--- src/rtl/lpc_host_ctrl_seq.sv ---
// Turns valid/ready LPC cycle requests into lpc_host ctrl_* strobes and returns read data or a timeout.
// Latency: lframe falls on the acceptance edge; the response follows host completion by one edge. Requests are held off (req_ready=0) while busy.
module lpc_host_ctrl_seq #(
    parameter int LFRAME_CYCLES  = 2,
    parameter int RST_CYCLES     = 8,
    parameter int TIMEOUT_CYCLES = 256
) (
    input  logic        clk_i,
    input  logic        rst_i,
    input  logic        req_valid_i,
    output logic        req_ready_o,
    input  logic        req_write_i,
    input  logic        req_mem_i,
    input  logic [15:0] req_addr_i,
    input  logic [7:0]  req_wdata_i,
    output logic        rsp_valid_o,
    output logic [7:0]  rsp_rdata_o,
    output logic        rsp_timeout_o,
    output logic        ctrl_nrst_o,
    output logic        ctrl_lframe_o,
    output logic        ctrl_rd_status_o,
    output logic        ctrl_wr_status_o,
    output logic        ctrl_memory_cycle_o,
    output logic [15:0] ctrl_addr_o,
    output logic [7:0]  ctrl_data_o,
    input  logic [7:0]  ctrl_data_i,
    input  logic        ctrl_ready_i
);

    localparam int MAX_A = (LFRAME_CYCLES > RST_CYCLES) ? LFRAME_CYCLES : RST_CYCLES;
    localparam int MAX_C = (MAX_A > TIMEOUT_CYCLES) ? MAX_A : TIMEOUT_CYCLES;
    localparam int CW    = $clog2(MAX_C + 1);

    localparam logic [CW-1:0] ONE     = CW'(1);
    localparam logic [CW-1:0] LF_LAST = CW'(LFRAME_CYCLES);
    localparam logic [CW-1:0] RS_LAST = CW'(RST_CYCLES - 1);
    localparam logic [CW-1:0] TO_LAST = CW'(TIMEOUT_CYCLES - 1);

    typedef enum logic [2:0] {
        BUS_RST,
        IDLE,
        START,
        WAIT_BUSY,
        WAIT_DONE,
        RESP
    } state_t;

    state_t        state;
    logic [CW-1:0] cnt;

    always_ff @(posedge clk_i) begin
        if (rst_i) begin
            state               <= BUS_RST;
            cnt                 <= '0;
            req_ready_o         <= 1'b0;
            rsp_valid_o         <= 1'b0;
            rsp_rdata_o         <= 8'h00;
            rsp_timeout_o       <= 1'b0;
            ctrl_nrst_o         <= 1'b0;
            ctrl_lframe_o       <= 1'b1;
            ctrl_rd_status_o    <= 1'b0;
            ctrl_wr_status_o    <= 1'b0;
            ctrl_memory_cycle_o <= 1'b0;
            ctrl_addr_o         <= 16'h0000;
            ctrl_data_o         <= 8'h00;
        end else begin
            // Response fields are single-clock pulses; states below override.
            rsp_valid_o   <= 1'b0;
            rsp_timeout_o <= 1'b0;
            rsp_rdata_o   <= 8'h00;

            case (state)
                BUS_RST: begin
                    if (cnt >= RS_LAST) begin
                        ctrl_nrst_o <= 1'b1;
                        cnt         <= '0;
                        req_ready_o <= 1'b0;
                        state       <= IDLE;
                    end else begin
                        cnt <= cnt + ONE;
                    end
                end

                IDLE: begin
                    if (req_valid_i && req_ready_o) begin
                        ctrl_wr_status_o    <= req_write_i;
                        ctrl_rd_status_o    <= ~req_write_i;
                        ctrl_memory_cycle_o <= req_mem_i;
                        ctrl_addr_o         <= req_addr_i;
                        ctrl_data_o         <= req_wdata_i;
                        ctrl_lframe_o       <= 1'b0;
                        req_ready_o         <= 1'b0;
                        cnt                 <= ONE;
                        state               <= START;
                    end else begin
                        req_ready_o <= ctrl_ready_i;
                    end
                end

                START: begin
                    if (cnt >= LF_LAST) begin
                        ctrl_lframe_o <= 1'b1;
                        cnt           <= '0;
                        state         <= WAIT_BUSY;
                    end else begin
                        cnt <= cnt + ONE;
                    end
                end

                WAIT_BUSY, WAIT_DONE: begin
                    if (state == WAIT_BUSY && !ctrl_ready_i) begin
                        cnt   <= '0;
                        state <= WAIT_DONE;
                    end else if (state == WAIT_DONE && ctrl_ready_i) begin
                        rsp_valid_o <= 1'b1;
                        rsp_rdata_o <= ctrl_rd_status_o ? ctrl_data_i : 8'h00;
                        state       <= RESP;
                    end else if (cnt >= TO_LAST) begin
                        // Host stalled (or never went busy): abort and recover the bus.
                        rsp_valid_o      <= 1'b1;
                        rsp_timeout_o    <= 1'b1;
                        ctrl_nrst_o      <= 1'b0;
                        ctrl_rd_status_o <= 1'b0;
                        ctrl_wr_status_o <= 1'b0;
                        cnt              <= '0;
                        state            <= BUS_RST;
                    end else begin
                        cnt <= cnt + ONE;
                    end
                end

                RESP: begin
                    ctrl_rd_status_o <= 1'b0;
                    ctrl_wr_status_o <= 1'b0;
                    state            <= IDLE;
                end

                default: state <= BUS_RST;
            endcase
        end
    end

endmodule

--- config.mk ---
export PLATFORM = asap7
export DESIGN_NAME = lpc_host_ctrl_seq
export DESIGN_NICKNAME = d
export VERILOG_FILES = /design/src/rtl/lpc_host_ctrl_seq.sv
export SDC_FILE = /design/constraint.sdc
export NUM_CORES = 1
export LEC_CHECK = 0
export ABC_AREA = 1
export BUFFER_PORTS_ARGS = -buffer_cell BUFx2_ASAP7_75t_R
export CORE_ASPECT_RATIO = 1.75
export CORE_MARGIN = 1
export CORE_UTILIZATION = 46
export CORNER = BC
export CTS_CLUSTER_DIAMETER = 50
export DETAILED_ROUTE_END_ITERATION = 12
export PLACE_DENSITY = 0.74
export SLEW_MARGIN = 0
export SYNTH_ARGS = -nofsm -noshare
export SYNTH_HDL_FRONTEND = slang
export SYNTH_SLANG_ARGS = --single-unit
--- constraint.sdc ---
# times in ps, capacitances in fF
create_clock -name clk_i -period 230 [get_ports clk_i]
set_input_delay 11.5 -clock clk_i [delete_from_list [all_inputs] [get_ports clk_i]]
set_output_delay 11.5 -clock clk_i [all_outputs]
set_load 1 [all_outputs]
==> run_results.csv, run 1 <==
group,metric,value,unit
logic_synthesis,async_flop_share,0,%
timing,finalCritPeriodShare,88.52,%
clocking,clk_pin_slew,21,ps
drt,drc,0,
logic_synthesis,yosysTopAreaCellShare,39.34,%
critical_path,critPathKind,"register to register",
critical_path,cp_cell_sequence,"BUFx3 > NOR3x2 > NAND2x1 > NAND2x1 > INVx2 > NAND2x1 > INVx2 > OAI21x1 > AOI21x1",
logic_synthesis,yosysUniqueCellTypes,29,
logic_synthesis,synth_top_cell_by_area,"DFFHQNx1",
timing,finalCriticalPeriod,203.6,ps
floorplan,core_area,80.83,µm²
logic_synthesis,netlist_instances,297,
critical_path,rr_worst_depth,9,
drt,drt_pass1_iterations,3,
timing,rsz0062_at_grt,"no",
critical_path,path_depth,9,
timing,skew,2.922,ps
outcome,outcome,"finished clean",
cells_and_area,multiInputGateArea,18.55,µm²
placement,hpwl,567.6,µm
cells_and_area,diodes,0,
critical_path,critPathArrivalTime,240,ps
critical_path,worst-endpoint-required,266,ps
clocking,clock-sinks,51,
global_routing,grt_max_degree,26,
critical_path,critPathTopFamily,"simple AND/OR/NAND/NOR gates",
worst_hold_path,min_path_cells,4,
logic_synthesis,syn_area,37.81,µm²
timing,clock.fmax,4912,MHz
cells_and_area,drive_above_1_share,49.44,%
power_and_ir_drop,power_leakage,32.38,nW
critical_path,cpMostUsedCell,"NAND2x1",
critical_path,reg2reg_slack,26,ps
global_routing,globalRouteTotalUtil,7.779,%
clocking,cts_tree,"done",
global_routing,grt_pass1_wl,1.236,mm
global_routing,grt_overflow,0,
timing,relSlewSlack,73.72,%
drt,routed_wl,756,µm
power_and_ir_drop,finalPower,0.001031,W
timing,finalSetupViolations,0,
drt,vias_per_cell,5.300,
worst_hold_path,hold_class,"input port to register",
critical_path,cp-start-kind,"register",
clocking,numCtsBuffers,5,
drt,drt_first_iter_violations,31,
timing,hold_viol_final,0,
floorplan,io_pins,78,
timing,worst-slew-pin-transition,84.10,ps
cells_and_area,fin_util,63.94,%
placement,portBuffers,77,
placement,place_congestion,0.5164,
cells_and_area,fillers,434,
critical_path,slowest_stage,"DFFHQNx1",
drt,via_count,2846,
clocking,cts_resized,0,
floorplan,dieArea,123.9,µm²
timing,holdWs,1.228,ps
timing,setup_tns,0,ps
logic_synthesis,synth_ff_type,"DFFHQNx1",
floorplan,die_h,13.99,µm
floorplan,die_w,8.853,µm
placement,place_inst,454,
global_routing,grt_pass1_vias,2934,
cells_and_area,area_growth,36.71,%
run,drv_cap,0,
logic_synthesis,syn-num-nets,335,
logic_synthesis,ys_warn_count,1,
drt,antenna_left,0,
logic_synthesis,yosys-top-cells-count,"INVx1, DFFHQNx1, NAND2x1",
power_and_ir_drop,peakVddDrop,6.306,mV
clocking,insertion_delay,44,ps
clocking,clock_path_buffers,2,
timing,drv_slew,0,
critical_path,worst_setup_path_end_kind,"register",
clocking,cts-root-buf,"BUFx4",
clocking,htreeDepth,2,
floorplan,rows,44,
cells_and_area,fin_cells,537,
critical_path,critPathMaxStageDelay,56,ps
power_and_ir_drop,cellPowerDensity,19960,nW/µm²
logic_synthesis,ys_ff_latch,51,
critical_path,critPathBufInv,3,
cells_and_area,nets,487,
cells_and_area,ff_latch_area,14.87,µm²
logic_synthesis,yosysSeqAreaShare,39.34,%
critical_path,crit_fanout,5,
logic_synthesis,synth.most_common_cell,"INVx1",
drt,wl_per_cell,1.408,µm
floorplan,initial_core_util,46.77,%
logic_synthesis,postSynthAreaPerCell,0.1273,µm²
logic_synthesis,synthTopCellsByArea,"DFFHQNx1, NAND2x1, OA211x2, INVx1, OAI21x1",
[logic make-up (layout without fill, tap and decap cells)]
family,after synthesis,in the layout,synth area share (%)
AND/OR/NAND/NOR,112,112,30.74
buffers and inverters,76,228,11.61
AO/OA/AOI/OAI,55,55,17.05
flip-flops,51,51,39.34
XOR/XNOR,3,3,1.273
[state kept, by name, summed over array words and instances (netlist names), 3 cells and up]
| name | flops |
|---|---|
| rsp_rdata_o | 8 |
| state | 3 |
| ctrl_addr_o | 16 |
| cnt | 8 |
| ctrl_data_o | 8 |
[timing repair]
item	4_1_cts	5_1_grt
hold endpoints to repair	41	1
endpoints found under the setup margin	0	0
hold buffers	75	1
setup buffers	0	0
[routing by layer]
| layer | track usage [%] | wire, µm | up-vias |
|---|---|---|---|
| M7 | 0 | 0 | - |
| M6 | 0 | 0 | 0 |
| M5 | 3.543 | 45 | 2 |
| M4 | 2.112 | 51 | 53 |
| M3 | 18.25 | 420 | 129 |
| M2 | 13.37 | 239 | 1433 |
| M1 | - | - | 1229 |
[metrics by stage]
stage	cell area, µm²	worst slack (ps)
floorplan	37.81	51.55
global placement	45.13	27.39
detailed placement	45.13	25.96
CTS	51.61	28.15
global route	51.69	19.04
finish	51.69	26.40
[path summary, 6_finish.rpt]
path / from / endpoint
min reg2reg: ctrl_nrst_o / ctrl_nrst_o
max: state[1] / state[2]
min: ctrl_ready_i / req_ready_o
max reg2reg: state[1] / state[2]
[layout by cell type, fill, tap and decap left out, drive strengths merged]
master  instances
BUF           165
INV            63
NAND2          55
DFFHQN         51
NOR2           27
OA211          26
OAI21          16
AOI21           8
AND4            8
NAND3           8
AND2            7
AO21            3
AND3            3
NOR3            3
XOR2            2
OAI22           1
OR2             1
AOI221          1
XNOR2           1
[final cells by class]
cell class | instances | share of cell area (%)
Tap cell | 88 | 4.965
Clock buffer | 6 | 1.834
Sequential cell | 51 | 28.77
Inverter | 62 | 5.585
Multi-Input combinational cell | 170 | 35.88
Clock inverter | 1 | 0.1410
Timing Repair Buffer | 159 | 22.82
[where the power goes]
part | internal (W) | switching, W | leakage (nW) | total (W)
sequential | 0.000379 | 0.0000217 | 8.37 | 0.000400
clock | 0.000113 | 0.000108 | 0.886 | 0.000220
combinational | 0.000166 | 0.000245 | 23.1 | 0.000411
[tightest hold or removal path, delay by kind of cell]
kind	cells	cell delay, ps
AOI/OAI and AO/OA	1	8
buffers and inverters	2	27
and+or+nand+nor	1	12
No activity file was read; power rests on OpenSTA's default activity.
==> run 2: changes to the inputs <==
- BUFFER_PORTS_ARGS: -buffer_cell BUFx2_ASAP7_75t_R -> -buffer_cell BUFx4_ASAP7_75t_R
==> run 2 against run 1 <==
  * Combinational power is 3% higher
  * Clock skew is 0.34 ps lower
  * Core utilization is 0.11 points lower
  * Fmax is 5.7% higher
  * Setup slack better by 11 ps
  * Global-route usage is 0.10 points lower
  * Total power is 0.95% higher
  * Die area stayed put
  * Critical path type unchanged
==> run_results.csv, run 2 (synthesis gave the netlist of run 1 again) <==
group,metric,value,unit
cells_and_area,area_growth,36.48,%
drt,wl_m4,48,µm
drt,dr_wl_m3,421,µm
placement,place_inst,453,
timing,rsz0062_at_grt,"no",
critical_path,critPathKind,"register to register",
critical_path,critPathTopFamily,"simple AND/OR/NAND/NOR gates",
cells_and_area,fin_cells,506,
drt,drt_first_iter_violations,28,
critical_path,timing.rr.end,"state[1]",
cells_and_area,top_register,"ctrl_addr_o",
drt,vias_per_cell,5.417,
placement,dpl_cell_area,47.22,µm²
cells_and_area,layout_common_cells,"BUFx4, INVx1, DFFHQNx1, NAND2x1, BUFx2",
critical_path,cp_cell_sequence,"BUFx3 > NAND2x2 > NOR2x2 > NAND2x1 > NAND2x1 > INVx2 > NAND2x1 > INVx2 > OAI21x1 > AOI21x1",
worst_hold_path,hold_class,"input port to register",
drt,antenna_left,0,
timing,finalSetupViolations,0,
floorplan,core_area,80.83,µm²
timing,finalCritPeriodShare,83.72,%
critical_path,cp-start-kind,"register",
global_routing,grt_overflow,0,
global_routing,grt_pass1_vias,2763,
timing,setup_tns,0,ps
timing,clock.fmax,5193,MHz
timing,relSlewSlack,74.56,%
cells_and_area,largest_register_ffs,16,
drt,routed_wl,744,µm
drt,drt-m2-wl,233,µm
clocking,cts-root-buf,"BUFx4",
critical_path,critPathArrivalTime,228,ps
clocking,cts_tree,"done",
global_routing,grt_max_degree,51,
critical_path,reg2reg_from,"state[0]",
outcome,outcome,"finished clean",
global_routing,globalRouteTotalUtil,7.678,%
timing,hold_viol_final,0,
clocking,clock_path_buffers,2,
clocking,numCtsBuffers,5,
critical_path,slowest_stage,"DFFHQNx1",
floorplan,die_h,13.99,µm
floorplan,initial_core_util,46.77,%
clocking,clk_pin_slew,22,ps
placement,hpwl,587.4,µm
critical_path,path_depth,10,
run,drv_cap,0,
floorplan,io_pins,78,
cells_and_area,nets,456,
floorplan,die_w,8.853,µm
critical_path,reg2reg_slack,37,ps
critical_path,endpoint,"state[1]",
drt,via_count,2741,
critical_path,cp-startpoint,"state[0]",
critical_path,cpMostUsedCell,"NAND2x1",
timing,worst-slew-pin-transition,81.39,ps
drt,drt_pass1_iterations,2,
cells_and_area,stdcell_area,51.60,µm²
critical_path,rr_worst_depth,10,
cells_and_area,fin_util,63.83,%
timing,finalCriticalPeriod,192.6,ps
global_routing,grt_pass1_wl,1.215,mm
critical_path,worst_setup_path_end_kind,"register",
cells_and_area,drive_above_1_share,45.69,%
power_and_ir_drop,peakVddDrop,6.715,mV
placement,place_congestion,0.5208,
critical_path,critPathMaxStageDelay,37,ps
clocking,clock-sinks,51,
cells_and_area,diodes,0,
drt,drc,0,
power_and_ir_drop,cellPowerDensity,20180,nW/µm²
clocking,insertion_delay,44,ps
cells_and_area,mostFrequentLayoutCell,"BUFx4",
timing,skew,2.582,ps
critical_path,crit_fanout,6,
critical_path,critPathBufInv,3,
timing,drv_slew,0,
clocking,cts_setup_buffers,0,
floorplan,dieArea,123.9,µm²
drt,wl_per_cell,1.470,µm
placement,portBuffers,77,
critical_path,worst-endpoint-required,266,ps
clocking,htreeDepth,2,
power_and_ir_drop,power_leakage,33.54,nW
floorplan,rows,44,
-- run 2: final cells by class --
| class | instances | area [µm²] |
|---|---|---|
| Sequential cell | 51 | 14.87 |
| Fill cell | 421 | 29.23 |
| Clock inverter | 1 | 0.07290 |
| Multi-Input combinational cell | 170 | 18.55 |
| Timing Repair Buffer | 128 | 11.71 |
| Inverter | 62 | 2.887 |
| Tap cell | 88 | 2.566 |
| Clock buffer | 6 | 0.9477 |
-- run 2: tightest hold or removal path, stage by stage --
cell     delay [ps]
BUFx2            11
BUFx4            17
OA211x2          21
-- run 2: routing by layer --
layer  GRT usage (%)  share of wire (%)
M2             13.23                 31
M3             18.20                 57
M4             2.045                6.5
M5             3.237                5.5
M6                 0                  0
M7                 0                  0
-- run 2: worst min path at each step --
stage	startpoint	end	slack [ps]	cells after the start
finish	req_addr_i[3]	ctrl_addr_o[3]	3	3
floorplan	ctrl_data_i[0]	rsp_rdata_o[0]	13	1
global placement	rst_i	state[1]	30	2
global route	req_wdata_i[5]	ctrl_data_o[5]	1	3
detailed placement	rst_i	state[0]	30	2
CTS	req_wdata_i[4]	ctrl_data_o[4]	2	3
-- run 2: stage by stage --
step	hold slack, ps	setup WS (ps)	total power [W]
after floorplan	12.56	51.55	0.0007591
after global placement	29.87	41.31	0.0008142
after detailed placement	30.22	38.85	0.0008161
after CTS	2.095	39.12	0.001046
after global routing	1.344	30.51	0.001071
final	2.838	37.43	0.001041
-- run 2: where the power goes --
part,leakage (nW),internal (W),switching (W)
registers,8.37,0.000379,0.0000176
clock network,0.886,0.000113,0.000109
logic,24.3,0.000175,0.000249
-- run 2: timing repair --
item | in CTS | in global routing
resized for setup | 0 | 0
endpoints found under the hold margin | 40 | 0
hold buffers | 46 | 0
==> run 3: changes to the inputs <==
- PLACE_DENSITY: 0.74 -> 0.77
- clock period: 230 -> 170 ps (I/O delays scaled with it)
==> run 3 against run 2 <==
  * The flow now finishes with violations (setup timing)
  * Clock skew up 0.47 ps
  * Global-route usage up 1.0 points
  * Design area up 14%
  * Critical endpoint is now ctrl_rd_status_o
  * Critical path type unchanged
  * Routed wire length up 15%
==> run_results.csv, run 3 (synthesis gave the netlist of run 1 again) <==
group,metric,value,unit
power_and_ir_drop,intPower,0.001040,W
timing,rsz0062_at_grt,"yes",
floorplan,core_area,80.83,µm²
global_routing,grt_overflow,0,
placement,dpl_cell_area,51.92,µm²
outcome,outcome,"finished, violations left",
critical_path,critPathKind,"register to register",
drt,drt_first_iter_violations,15,
clocking,cts_setup_buffers,0,
clocking,cts-root-buf,"BUFx4",
clocking,clock_path_buffers,2,
timing,relSlewSlack,86.29,%
drt,routed_wl,855,µm
clocking,insertion_delay,45,ps
timing,setup_tns,-26.81,ps
timing,clock.fmax,5709,MHz
drt,via_count,3092,
critical_path,cp_cell_sequence,"BUFx6f > NAND2x2 > NOR2x2 > NOR2x2 > BUFx6f > BUFx6f > AND3x1 > OAI21x1 > NOR2x1",
critical_path,crit_fanout,6,
critical_path,critPathMaxStageDelay,41,ps
critical_path,critPathTopFamily,"simple AND/OR/NAND/NOR gates",
timing,drv_slew,0,
power_and_ir_drop,net-switching-power,0.0005675,W
floorplan,die_w,8.853,µm
timing,skew,3.055,ps
global_routing,globalRouteTotalUtil,8.681,%
critical_path,cpMostUsedCell,"BUFx6f",
cells_and_area,fillers,395,
cells_and_area,top_register,"ctrl_addr_o",
worst_hold_path,hold_class,"input port to register",
global_routing,grt_max_degree,38,
outcome,failed_checks,"setup timing",
drt,vias_per_cell,5.377,
floorplan,initial_core_util,46.77,%
cells_and_area,diodes,0,
power_and_ir_drop,power_leakage,42.48,nW
power_and_ir_drop,cellPowerDensity,27360,nW/µm²
clocking,htreeDepth,2,
power_and_ir_drop,finalPower,0.001607,W
power_and_ir_drop,pwr-share-comb,46.4,%
run,drv_cap,0,
cells_and_area,drive_above_1_share,56.26,%
timing,finalCriticalPeriod,175.2,ps
power_and_ir_drop,clockPowerShare,20.2,%
timing,worst-slew-pin-transition,43.87,ps
cells_and_area,area_growth,55.42,%
cells_and_area,nets,524,
cells_and_area,mostFrequentLayoutCell,"BUFx4",
critical_path,worst_setup_path_end_kind,"register",
critical_path,critPathArrivalTime,212,ps
worst_hold_path,hold_start,"ctrl_ready_i",
cells_and_area,fin_util,72.69,%
floorplan,rows,44,
critical_path,cp-startpoint,"state[0]",
power_and_ir_drop,swShare,35.31,%
global_routing,grt_pass1_wl,1.375,mm
floorplan,dieArea,123.9,µm²
global_routing,grt_pass1_vias,3112,
drt,drc,0,
critical_path,worst-endpoint-required,207,ps
placement,portBuffers,77,
cells_and_area,stdcell_area,58.76,µm²
timing,finalSetupViolations,13,
placement,place_congestion,0.5177,
cells_and_area,largest_register_ffs,16,
floorplan,die_h,13.99,µm
clocking,numCtsBuffers,5,
critical_path,critPathBufInv,3,
timing,finalWorstSetupSlack,-5.160,ps
clocking,clock-sinks,51,
placement,hpwl,624.8,µm
timing,finalCritPeriodShare,103.0,%
power_and_ir_drop,peakVddDrop,7.595,mV
clocking,cts_tree,"done",
drt,antenna_left,0,
clocking,clk_pin_slew,22,ps
critical_path,cp-start-kind,"register",
timing,hold_viol_final,0,
critical_path,reg2reg_from,"state[0]",
floorplan,io_pins,78,
drt,wl_per_cell,1.487,µm
drt,drt_pass1_iterations,2,
cells_and_area,layout_common_cells,"BUFx4, BUFx2, INVx1, DFFHQNx1, NAND2x1",
critical_path,slowest_stage,"DFFHQNx1",
power_and_ir_drop,p_seq_share,33.4,%
-- run 3: power by group through the flow --
stage	Combinational [W]	Clock [W]	Sequential (W)
floorplan	0.000482	0	0.000555
global placement	0.000694	0	0.000553
detailed placement	0.000698	0	0.000554
CTS	0.000736	0.000330	0.000537
global route	0.000776	0.000337	0.000539
finish	0.000747	0.000324	0.000536
-- run 3: worst paths after layout --
kind / end / slack (ps) / cells past startpoint
worst max-delay path: ctrl_rd_status_o / -5 / 9
worst min register to register: ctrl_nrst_o / 43 / 1
worst min-delay path: req_ready_o / 0.3 / 4
worst max register to register: ctrl_rd_status_o / -5 / 9
-- run 3: worst min-delay path: cells and delay by family --
kind	cells	cell delay [ps]
buffers and inverters	2	31
AO/OA/AOI/OAI	1	7
AND/OR/NAND/NOR	1	11
-- run 3: area by class of cell --
cell class	instances	area (µm²)	share of cell area, %
timing repair buffer	196	17.89	30.45
tap	88	2.566	4.367
inverter	62	2.931	4.988
sequential	51	14.87	25.31
clock buffer	7	1.064	1.811
clock inverter	1	0.1021	0.1737
multi-input combinational	170	19.33	32.90
-- run 3: per-stage QoR --
stage          std cells  hold slack (ps)  worst slack, ps
2_1_floorplan        297            9.557           -3.695
3_3_place_gp         495            27.33           -4.330
3_5_place_dp         495            27.42           -6.113
4_1_cts              570           -22.16           -3.697
5_1_grt              575           0.6799           -9.956
6_report             575           0.2836           -5.160
-- run 3: timing repair --
action | in CTS | in global routing
pin swaps | 4 | 3
setup endpoints to repair | 15 | 37
hold buffers | 67 | 4
resized for setup | 3 | 4
gates cloned | 0 | 1
hold endpoints to repair | 42 | 7
-- run 3: metal layers --
metal	routed length (µm)	vias to the layer above	global-route usage, %	share of wire, %
M1	-	1302	-	-
M2	260	1594	14.95	30
M3	495	149	20.74	58
M4	49	47	1.944	5.7
M5	50	0	3.816	5.8
M6	0	0	0	0
M7	0	-	0	0
